===== config.mk =====
export PLATFORM = ihp-sg13g2
export DESIGN_NAME = perf_readout
export DESIGN_NICKNAME = d
export VERILOG_FILES = /design/src/rtl/perf_pkg.sv /design/src/rtl/perf_snap_regfile.sv /design/src/rtl/perf_readout.sv
export SDC_FILE = /design/constraint.sdc
export NUM_CORES = 1
export LEC_CHECK = 0
export BUFFER_PORTS_ARGS = -buffer_cell sg13g2_buf_2
export CAP_MARGIN = 25
export CORE_MARGIN = 24
export CORE_UTILIZATION = 50
export CTS_BUF_LIST = sg13g2_buf_8
export DETAILED_ROUTE_END_ITERATION = 8
export GPL_TIMING_DRIVEN = 1
export PLACE_DENSITY = 0.79
export RECOVER_POWER = 100
export SYNTH_ARGS = -nofsm -noshare
export SYNTH_HDL_FRONTEND = slang
export SYNTH_SLANG_ARGS = --single-unit

===== constraint.sdc =====
create_clock -name clk -period 15.9 [get_ports clk]
set_input_delay 3.975 -clock clk [delete_from_list [all_inputs] [get_ports clk]]
set_output_delay 3.975 -clock clk [all_outputs]
set_load 0.05 [all_outputs]

===== src/rtl/perf_pkg.sv =====
// Shared definitions for the performance-counter readout block:
// FSM state encoding and the snapshot sequence-number width.
package perf_pkg;

  typedef enum logic [1:0] {
    IDLE = 2'd0,
    HOLD = 2'd1,
    RESP = 2'd2
  } state_e;

  localparam int PERF_SEQ_W = 8;

endpackage


===== src/rtl/perf_snap_regfile.sv =====
// Snapshot storage: NUM_CNT counter values plus overflow flags, loaded in
// parallel on one edge and read back through an index mux.
module perf_snap_regfile #(
  parameter int NUM_CNT = 8,
  parameter int WIDTH   = 32,
  parameter int AW      = $clog2(NUM_CNT) + 1
) (
  input  logic                     clk,
  input  logic                     rst,
  input  logic                     load,
  input  logic [NUM_CNT*WIDTH-1:0] cnt_val,
  input  logic [NUM_CNT-1:0]       cnt_ovf,
  input  logic [AW-1:0]            rd_idx,
  output logic [WIDTH-1:0]         rd_val,
  output logic                     rd_flag,
  output logic                     rd_in_range
);

  localparam int IW = (NUM_CNT > 1) ? $clog2(NUM_CNT) : 1;
  localparam logic [AW-1:0] NUM_IDX = AW'(NUM_CNT);

  logic [WIDTH-1:0]   vals [NUM_CNT];
  logic [NUM_CNT-1:0] flags;

  always_ff @(posedge clk or posedge rst) begin
    if (rst) begin
      for (int i = 0; i < NUM_CNT; i++) vals[i] <= '0;
      flags <= '0;
    end else if (load) begin
      for (int i = 0; i < NUM_CNT; i++) vals[i] <= cnt_val[i*WIDTH +: WIDTH];
      flags <= cnt_ovf;
    end
  end

  // Out-of-range indices read as zero so the caller only needs the range bit.
  always_comb begin
    rd_in_range = (rd_idx < NUM_IDX);
    rd_val      = '0;
    rd_flag     = 1'b0;
    if (rd_in_range) begin
      rd_val  = vals[rd_idx[IW-1:0]];
      rd_flag = flags[rd_idx[IW-1:0]];
    end
  end

endmodule


===== src/rtl/perf_readout.sv =====
// Atomic snapshot of a bank of performance counters with a registered,
// acknowledge-held read port. Current FSM state is exported on fsm_state.
module perf_readout
  import perf_pkg::*;
#(
  parameter int NUM_CNT = 8,
  parameter int WIDTH   = 32,
  parameter int AW      = $clog2(NUM_CNT) + 1
) (
  input  logic                     clk,
  input  logic                     rst,
  input  logic [NUM_CNT*WIDTH-1:0] cnt_val,
  input  logic [NUM_CNT-1:0]       cnt_ovf,
  input  logic                     snap_req,
  output logic                     snap_ready,
  output logic [PERF_SEQ_W-1:0]    snap_seq,
  input  logic                     rd_req,
  input  logic [AW-1:0]            rd_addr,
  output logic                     rd_gnt,
  output logic                     rd_valid,
  output logic [WIDTH-1:0]         rd_data,
  output logic                     rd_ovf,
  output logic                     rd_err,
  input  logic                     rd_ack,
  output state_e                   fsm_state
);

  // Handshakes: a snapshot is taken on any edge where snap_req & snap_ready;
  // a read is taken on any edge where rd_gnt. The response then holds
  // rd_valid and its payload until an edge with rd_ack (RESP state only).

  state_e             state, state_nxt;
  logic               have_snap;
  logic               snap_take;
  logic [WIDTH-1:0]   sel_val;
  logic               sel_flag;
  logic               sel_in_range;
  logic               resp_ok;

  assign fsm_state  = state;
  assign snap_ready = (state != RESP);
  assign snap_take  = snap_req & snap_ready;
  // Snapshot wins over a read arriving in the same cycle.
  assign rd_gnt     = rd_req & snap_ready & ~snap_req;
  assign resp_ok    = (state == HOLD) & sel_in_range;

  perf_snap_regfile #(
    .NUM_CNT (NUM_CNT),
    .WIDTH   (WIDTH),
    .AW      (AW)
  ) u_regfile (
    .clk         (clk),
    .rst         (rst),
    .load        (snap_take),
    .cnt_val     (cnt_val),
    .cnt_ovf     (cnt_ovf),
    .rd_idx      (rd_addr),
    .rd_val      (sel_val),
    .rd_flag     (sel_flag),
    .rd_in_range (sel_in_range)
  );

  always_comb begin
    state_nxt = state;
    case (state)
      IDLE, HOLD: begin
        if (snap_take)   state_nxt = HOLD;
        else if (rd_gnt) state_nxt = RESP;
      end
      RESP: begin
        if (rd_ack) state_nxt = have_snap ? HOLD : IDLE;
      end
      default: state_nxt = IDLE;
    endcase
  end

  always_ff @(posedge clk or posedge rst) begin
    if (rst) begin
      state     <= IDLE;
      have_snap <= 1'b0;
      snap_seq  <= '0;
    end else begin
      state <= state_nxt;
      if (snap_take) begin
        have_snap <= 1'b1;
        snap_seq  <= snap_seq + 1'b1;
      end
    end
  end

  always_ff @(posedge clk or posedge rst) begin
    if (rst) begin
      rd_valid <= 1'b0;
      rd_data  <= '0;
      rd_ovf   <= 1'b0;
      rd_err   <= 1'b0;
    end else if (rd_gnt) begin
      rd_valid <= 1'b1;
      rd_data  <= resp_ok ? sel_val : '0;
      rd_ovf   <= resp_ok ? sel_flag : 1'b0;
      rd_err   <= ~resp_ok;
    end else if ((state == RESP) && rd_ack) begin
      rd_valid <= 1'b0;
      rd_data  <= '0;
      rd_ovf   <= 1'b0;
      rd_err   <= 1'b0;
    end
  end

endmodule


==> qor.txt, run 1 <==
Hold-fix buffers, CTS - 0
Number of DRC markers in iteration 0 - 416
Syn Area/Cell - 27.8 sq um
Clock network power share - 22.1%
Sequential cell area - 15200 sq um
Detail Placement HPWL - 45500 um
Yosys Warn Count - 1
Grt total ovfl - 0
RePlAce Congestion - 0.569
Pre-antenna DRT Iters - 4
Top-area cell type share of the netlist area - 57.7%
Post-route insts no fill - 1385
Combinational fraction of design power - 13.3%
Largest net degree at the start of global routing - 9
Number of global-route vias before repair - 10000
Max-fanout violation count - 0
Initial antenna violation count - 0
Yosys reg bits - 310
Post-synthesis instance area - 26300 sq um
Post-synth top cells - mux2_1, dfrbpq_1, nor2_1, a21o_1
RSZ-0062 raised after global routing - false
Total Nets Final - 1657
Peak VDD IR - 0.00125 V
Final setup fails - 0
DRC - 0
Die Ht - 277 um
Cell Pwr Density - 64.6 nW/um^2
Clk buf depth - 3
Cell Rows - 60
Core Box Area - 51900 sq um
Sequential share of power - 64.7%
Total number of vias - 8889
Reg2reg setup slack - 13.20 ns
Critical path type - input pin to output pin
H-tree depth - 3
Status - complete, no violations
Post-CTS sizing - 0
MaxCap Viol Count - 0
Lkg Pwr - 1620 nW
Routed WL per cell - 40.0 um
CTS Buf Count - 48
Sequential share of the synthesized area - 57.7%
Total Routing Usage GR - 9.22%
Hold WC Path Type - flop to flop
Synth cell types - 28
Pint - 1.54 mW
Final Hold Fails - 0
Routed WL - 55400 um
Critical Path AT - 4.62 ns
Final TNS setup - 0 ns
Worst Path Max Fanout - 4
Area leader, netlist - dfrbpq_1
Sw Ratio - 18.6%
Filler cells - 2604
Starting Density - 50.7%
Post-route clock period utilization - 54.1%
Cell with the most instances after synthesis - mux2_1
Top post-synthesis cells by area - dfrbpq_1, mux2_1, buf_16, mux4_1, nor2_1
Footprint of the multi-input gates - 9150 sq um
Syn nets - 1220
CTS tree - done
Vias per cell - 6.42
Clk_skew - 0.0121 ns
CTS Sinks - 310
Net Switching - 0.352 mW
I/O pins - 320
Fmax - 116 MHz
Antenna Nets Post-Route - 0
Layout area overhead - 11.4%
Syn Inst Count - 947
Global-route wire length before repair - 79500 um
Final Critical Period - 8.60 ns
Worst Setup Start Kind - input pin
Top_reg_cell synth - dfrbpq_1
Total die area - 76900 sq um
Slew @ Worst Pin - 0.413 ns
Slew margin rel. - 83.5%
DP Cell Count - 1334
CP endpoint kind - output pin
Clk slew on worst S/H paths - 0.03 ns
Port Buf Inserts - 319
Share of post-route cells with drive strength above 1 - 23.1%
Worst EP required - 11.93 ns
Root buf cell - buf_8
Slew Viols, Final - 0
Well-Tap Cells - 0
Post-CTS setup buffer count - 0
Die Wd - 277 um
Worst-Skew Late Latency - 0.29 ns
ANT cells - 0
## final timing paths
check                                   from                  end  cells past startpoint
worst max-delay path                snap_req               rd_gnt                      4
worst min-delay path             snap_seq[7]          snap_seq[7]                      1
worst max register to register  fsm_state[1]  u_regfile.vals[234]                     10
worst min register to register   snap_seq[7]          snap_seq[7]                      1
max in group asynchronous                rst    u_regfile.vals[9]                      9
min in group asynchronous                rst   u_regfile.vals[83]                      2
## stage by stage
| step | hold WS, ns | total power, mW | instance area, sq um | utilization (%) | setup WS [ns] |
|---|---|---|---|---|---|
| after floorplan | 0.263 | 1.45 | 26300 | - | 6.49 |
| after detailed placement | 0.274 | 1.49 | 28200 | 54.4 | 7.46 |
| after global placement | 0.271 | 1.48 | 28200 | 54.4 | 7.50 |
| after global routing | 0.297 | 1.95 | 29300 | 56.4 | 7.26 |
| final | 0.281 | 1.89 | 29300 | 56.4 | 7.30 |
| after CTS | 0.283 | 1.90 | 29400 | 56.6 | 7.46 |
## critical path, cell delays in order
cell,delay (ns)
buf_1,0.08
nand2b_1,0.11
nor2_1,0.18
buf_1,0.27
## cell families (layout without fill, tap and decap cells)
| group | Yosys count | count (layout) | synth area share, % |
|---|---|---|---|
| mux | 363 | 363 | 27.5 |
| simple gates | 157 | 157 | 5.09 |
| xor+xnor | 8 | 8 | 0.441 |
| compound gates | 38 | 38 | 1.78 |
| flops | 310 | 310 | 57.7 |
| buf+inv | 71 | 509 | 7.41 |
## flip-flops by register name, summed over array words and instances (netlist names)
name             flops
fsm_state            2
have_snap            1
rd_data             32
rd_err               1
rd_ovf               1
rd_valid             1
snap_seq             8
u_regfile.flags      8
u_regfile.vals     256
## cell usage in the layout, fill, tap and decap left out
cell,instances
nor3_1,7
nand3_1,4
nor2b_1,7
nor4_1,34
buf_8,49
inv_1,8
nor2b_2,1
mux2_1,330
nand2_2,1
xnor2_1,6
nand4_1,1
mux4_1,33
a21o_1,34
buf_2,269
nand2b_1,4
a21oi_1,2
or2_1,1
buf_1,183
nor2_1,92
nand2_1,5
xor2_1,2
o21ai_1,2
dfrbpq_1,310
## power by group through the flow
stage	Combinational (mW)	Clock [mW]	Sequential (mW)
floorplan	0.173	0	1.27
global route	0.271	0.447	1.23
CTS	0.259	0.421	1.22
detailed placement	0.257	0	1.23
finish	0.251	0.417	1.22
global placement	0.254	0	1.23
## layout make-up
| class | count | share of cell area, % |
|---|---|---|
| inverter | 6 | 0.111 |
| sequential | 310 | 51.8 |
| clock buffer | 49 | 3.94 |
| clock inverter | 2 | 0.0372 |
| multi-input combinational | 566 | 31.2 |
| timing repair buffer | 452 | 12.9 |
## per-layer routing
metal	GRT usage (%)	wire, um	vias up
Metal5	0	0	-
Metal4	0.0782	674	0
Metal3	15.2	25500	97
Metal2	22.3	29200	4203
Metal1	-	-	4589
No activity file was read; power rests on OpenSTA's default activity.
==> run 2, diff against run 1 <==
==> constraint.sdc (replaced) <==
create_clock -name clk -period 8.08 [get_ports clk]
set_input_delay 2.02 -clock clk [delete_from_list [all_inputs] [get_ports clk]]
set_output_delay 2.02 -clock clk [all_outputs]
set_load 0.05 [all_outputs]
==> run 2 against run 1 <==
First-iteration DRC count is 1.9% lower. Clock power is 97% higher. Cell area hardly changed. Register-to-register slack worse by 7.4 ns. Non-clock buffer count is 2 higher. Wire length hardly changed. Worst setup slack worse by 3.8 ns. Core utilization hardly changed. Combinational power is 96% higher. Flip-flop and latch count stayed put. Critical path type unchanged. Critical endpoint unchanged.
==> qor.txt, run 2 (same netlist as run 1, synthesis figures left out) <==
Status - complete, no violations
Hold_sp - snap_seq[7]
Final Critical Period - 4.62 ns
Cell Pwr Density - 127 nW/um^2
Reg2reg setup slack - 5.77 ns
Cell Rows - 60
Largest net degree at the start of global routing - 9
Post-route clock period utilization - 57.2%
RR Startpoint - fsm_state[1]
CP Launch Point - snap_req
Die Wd - 277 um
Slew margin rel. - 84.9%
Sequential cell area - 15200 sq um
Number of DRC markers in iteration 0 - 408
Hold WC Path Type - flop to flop
Layout area overhead - 11.4%
Clk_skew - 0.0115 ns
Critical-path cell list - buf_1, nand2b_1, nor2_1, buf_1
Max reg flops - 256
Worst Path Max Fanout - 4
H-tree depth - 3
Total Routing Usage GR - 9.27%
Slew @ Worst Pin - 0.378 ns
Worst EP required - 6.06 ns
Critical path type - input pin to output pin
Worst Setup Start Kind - input pin
Slew Viols, Final - 0
Footprint of the multi-input gates - 9150 sq um
Well-Tap Cells - 0
Delay of the slowest cell on the worst path - 0.26 ns
CTS Sinks - 310
ANT cells - 0
Antenna Nets Post-Route - 0
Filler cells - 2641
Port Buf Inserts - 319
Critical-path top delay cell - buf_1
Global-route wire length before repair - 80200 um
RePlAce Congestion - 0.573
CTS tree - done
Post-CTS setup buffer count - 0
Total die area - 76900 sq um
Core Box Area - 51900 sq um
Detail Placement HPWL - 45600 um
Final Hold Fails - 0
Routed WL - 55500 um
Number of global-route vias before repair - 10200
Worst-Skew Late Latency - 0.29 ns
Vias per cell - 6.46
Clk slew on worst S/H paths - 0.03 ns
FF-to-FF End - u_regfile.vals[195]
Clk buf depth - 3
Root buf cell - buf_8
Final TNS setup - 0 ns
Peak VDD IR - 0.000896 V
CP dominant cell by count - buf_1
CTS Buf Count - 48
R2R depth - 9
DP Cell Count - 1336
Max-fanout violation count - 0
Share of post-route cells with drive strength above 1 - 23.2%
Post-CTS sizing - 0
Largest regs - u_regfile.vals: 256 flops, rd_data: 32 flops
Total Nets Final - 1659
Starting Density - 50.7%
Initial antenna violation count - 0
Die Ht - 277 um
Post-route insts no fill - 1386
Grt total ovfl - 0
RSZ-0062 raised after global routing - false
Fmax - 216 MHz
MaxCap Viol Count - 0
Routed WL per cell - 40.0 um
Hold Path End - snap_seq[7]
Final setup fails - 0
Hold-fix buffers, CTS - 0
Critical Path AT - 2.60 ns
DRC - 0
I/O pins - 320
Pre-antenna DRT Iters - 4
CP endpoint kind - output pin
Hold Path Stages - 1
Most frequent cells in the layout - mux2_1, dfrbpq_1, buf_2
Reg with most FFs - u_regfile.vals
Total number of vias - 8950
Lkg Pwr - 1620 nW
Most common cell after layout, fill and taps aside - mux2_1
[run 2: final cells by class]
cell class	instances	share of cell area, %
multi-input cells	566	31.2
flip-flops and latches	310	51.8
clock inverters	1	0.0248
clock buffers	49	3.94
repair buffers	454	12.9
inverters	6	0.111
[run 2: how the worst max path moves through the flow]
stage / endpoint / depth (start not counted) / slack (ns)
6_report: rd_gnt / 4 / 3.46
5_1_grt: rd_gnt / 4 / 3.41
4_1_cts: rd_gnt / 4 / 3.58
3_5_place_dp: rd_gnt / 4 / 3.58
3_3_place_gp: rd_gnt / 4 / 3.59
2_1_floorplan: fsm_state[0] / 1 / 0.63
[run 2: worst max-delay path: cells and delay by family]
kind / cells / cell delay (ns)
buffers and inverters: 2 / 0.33
AND/OR/NAND/NOR: 2 / 0.25
[run 2: per-stage QoR]
stage	utilization [%]	instance area [sq um]	power [mW]	hold WS, ns	setup WS [ns]
after floorplan	-	26300	2.84	0.263	0.626
after detailed placement	54.4	28300	2.93	0.275	3.58
after global routing	56.4	29300	3.84	0.302	3.41
after CTS	56.7	29400	3.74	0.283	3.58
final	56.4	29300	3.73	0.281	3.46
after global placement	54.4	28300	2.92	0.271	3.59
[run 2: per-layer routing]
layer	routed length, um	GRT usage (%)
Metal2	28200	21.7
Metal3	26100	15.8
Metal4	1120	0.201
Metal5	0	0
[run 2: power breakdown]
| part | total, mW | internal (mW) | switching, mW |
|---|---|---|---|
| sequential | 2.41 | 2.33 | 0.0851 |
| clock | 0.822 | 0.448 | 0.373 |
| combinational | 0.493 | 0.253 | 0.240 |
| total | 3.73 | 3.03 | 0.698 |
==> run 3, diff against run 2 <==
--- a/config.mk
+++ b/config.mk
@@ -5,6 +5,7 @@
 export SDC_FILE = /design/constraint.sdc
 export NUM_CORES = 1
 export LEC_CHECK = 0
+export ABC_AREA = 1
 export BUFFER_PORTS_ARGS = -buffer_cell sg13g2_buf_2
 export CAP_MARGIN = 25
 export CORE_MARGIN = 24
@@ -12,7 +13,7 @@
 export CTS_BUF_LIST = sg13g2_buf_8
 export DETAILED_ROUTE_END_ITERATION = 8
 export GPL_TIMING_DRIVEN = 1
-export PLACE_DENSITY = 0.79
+export PLACE_DENSITY = 0.78
 export RECOVER_POWER = 100
 export SYNTH_ARGS = -nofsm -noshare
 export SYNTH_HDL_FRONTEND = slang
==> constraint.sdc (replaced) <==
create_clock -name clk -period 4.3 [get_ports clk]
set_input_delay 1.075 -clock clk [delete_from_list [all_inputs] [get_ports clk]]
set_output_delay 1.075 -clock clk [all_outputs]
set_load 0.05 [all_outputs]
==> run 3 against run 2 <==
Sequential power rose by 83%. Total power rose by 85%. Cell area rose by 8.4%. Critical path type unchanged. Flip-flop and latch count did not move. Clock-buffer cell count did not move. Combinational power rose by 85%. First-iteration DRC count rose by 69%. Clock skew fell by 0.0017 ns. Die area rose by 7.3%. Critical path depth rose by 1. Clock power rose by 90%. Via count rose by 45%.
==> qor.txt, run 3 <==
Post-CTS setup buffer count - 0
Layout area overhead - 11.0%
Metal3 wire len - 28800 um
CP endpoint kind - output pin
Global-route wire length before repair - 94400 um
CTS Buf Count - 48
DRC - 0
Hold WC Path Type - flop to flop
Detail Placement HPWL - 52300 um
RSZ-0062 raised after global routing - false
Sequential share of the synthesized area - 53.0%
Most common cell after layout, fill and taps aside - nand2_1
Worst EP required - 3.22 ns
Routed length on Metal2 - 32900 um
Cell with the most instances after synthesis - nand2_1
Clk_skew - 0.00982 ns
Starting Density - 51.1%
Worst Setup Start Kind - input pin
Lkg Pwr - 1680 nW
Die Ht - 287 um
Die Wd - 287 um
Critical Path AT - 1.72 ns
Syn Area/Cell - 16.0 sq um
Largest net degree at the start of global routing - 9
MaxCap Viol Count - 0
Post-CTS sizing - 0
RePlAce Congestion - 0.583
Yosys reg bits - 310
Cell Rows - 62
Cell Pwr Density - 217 nW/um^2
Root buf cell - buf_8
Total number of vias - 13000
Synth cell types - 27
Filler cells - 3104
Worst Path Max Fanout - 5
Post-synthesis instance area - 28600 sq um
Number of DRC markers in iteration 0 - 691
Overall power - 6.89 mW
Clk slew on worst S/H paths - 0.03 ns
Total Routing Usage GR - 9.80%
CTS Sinks - 310
Critical path type - input pin to output pin
Most frequent cells in the layout - nand2_1, dfrbpq_1, buf_2
Top post-synthesis cells by area - dfrbpq_1, nand2_1, o21ai_1, nand3_1, buf_8
Pre-antenna DRT Iters - 5
Post-route clock period utilization - 65.0%
Final setup fails - 0
Peak VDD IR - 0.00500 V
Simple-Gate Fraction of Synth Area - 23.9%
Routed WL per cell - 28.0 um
Vias per cell - 5.74
Syn nets - 2062
Top_reg_cell synth - dfrbpq_1
Share of post-route cells with drive strength above 1 - 17.1%
Slew margin rel. - 79.2%
Top-area cell type share of the netlist area - 53.0%
I/O pins - 320
Well-Tap Cells - 0
Wire length on Metal4 - 1620 um
Max-fanout violation count - 0
Hold_sp - have_snap
Number of global-route vias before repair - 13500
Final Hold Fails - 0
Status - complete, no violations
Post-synth top cells - nand2_1, dfrbpq_1, inv_1, o21ai_1, nand3_1
Port Buf Inserts - 319
XOR/XNOR Fraction of Synth Area - 0.355%
Final Util - 56.7%
Total Nets Final - 2533
Grt total ovfl - 0
Mux contribution to synthesized area - 2.28%
Total die area - 82500 sq um
Final Critical Period - 2.79 ns
Max reg flops - 256
Hold-fix buffers, CTS - 0
H-tree depth - 3
Routed WL - 63200 um
Slew @ Worst Pin - 0.521 ns
Post-synthesis compound-gate area fraction - 7.43%
Core Box Area - 56000 sq um
Clk buf depth - 3
Area leader, netlist - dfrbpq_1
CTS tree - done
Initial antenna violation count - 0
Syn Inst Count - 1789
Largest family of logic cells by synthesized area - simple AND/OR/NAND/NOR gates
RR Startpoint - fsm_state[1]
WHS - 0.291 ns
Slew Viols, Final - 0
Final TNS setup - 0 ns
Fmax - 358 MHz
ANT cells - 0
CP Launch Point - snap_req
Reg with most FFs - u_regfile.vals
Yosys Warn Count - 1
Worst-Skew Late Latency - 0.29 ns
Antenna Nets Post-Route - 0
Largest regs - u_regfile.vals: 256 flops, rd_data: 32 flops
[run 3: cell types whose count changed after synthesis, moves of 61 or more]
cell,previous run,this run
mux2_1,330,36
nand3_1,4,203
inv_1,5,232
nand2_2,1,62
o21ai_1,2,231
nand2_1,5,504
[run 3: critical path, cell delays in order]
cell     delay (ns)
buf_1          0.08
inv_1          0.06
nand3_1        0.20
inv_1          0.09
buf_1          0.22
[run 3: cells by family (layout without fill, tap and decap cells)]
kind of cell           Yosys count  in the layout
buffers and inverters          354            826
AO/OA/AOI/OAI                  234            234
multiplexers                    36             36
XOR/XNOR                         7              7
AND/OR/NAND/NOR                848            848
flip-flops                     310            310
[run 3: worst paths after layout]
check,endpoint,slack (ns),cells past startpoint
worst max register to register,u_regfile.vals[236],2.18,10
max in group asynchronous,rd_data[22],2.00,6
min in group asynchronous,u_regfile.vals[163],1.24,2
worst min-delay path,have_snap,0.29,1
worst min register to register,have_snap,0.29,1
worst max-delay path,rd_gnt,1.51,5
[run 3: where the power goes]
part,switching [mW],internal [mW]
combinational,0.590,0.323
clock,0.716,0.842
sequential,0.0995,4.32
[run 3: layout make-up]
| cell class | count | area [sq um] | area share, % |
|---|---|---|---|
| inverters | 240 | 1350 | 4.24 |
| clock inverters | 2 | 10.9 | 0.0343 |
| flip-flops and latches | 310 | 15200 | 47.8 |
| repair buffers | 535 | 4370 | 13.8 |
| clock buffers | 49 | 1160 | 3.64 |
| multi-input cells | 1125 | 9710 | 30.5 |
[run 3: stage by stage]
stage          instance area, sq um  std cells  worst slack [ns]
6_report                      31800       2261              1.51
5_1_grt                       31800       2261              1.45
4_1_cts                       31900       2261              1.58
3_5_place_dp                  30700       2210              1.58
3_3_place_gp                  30700       2210              1.61
2_1_floorplan                 28600       1789             0.378
[run 3: routing by layer]
layer | global-route usage [%] | part of all wire, %
Metal5 | 0 | 0
Metal4 | 0.0782 | 2.6
Metal3 | 15.9 | 45
Metal2 | 24.0 | 52
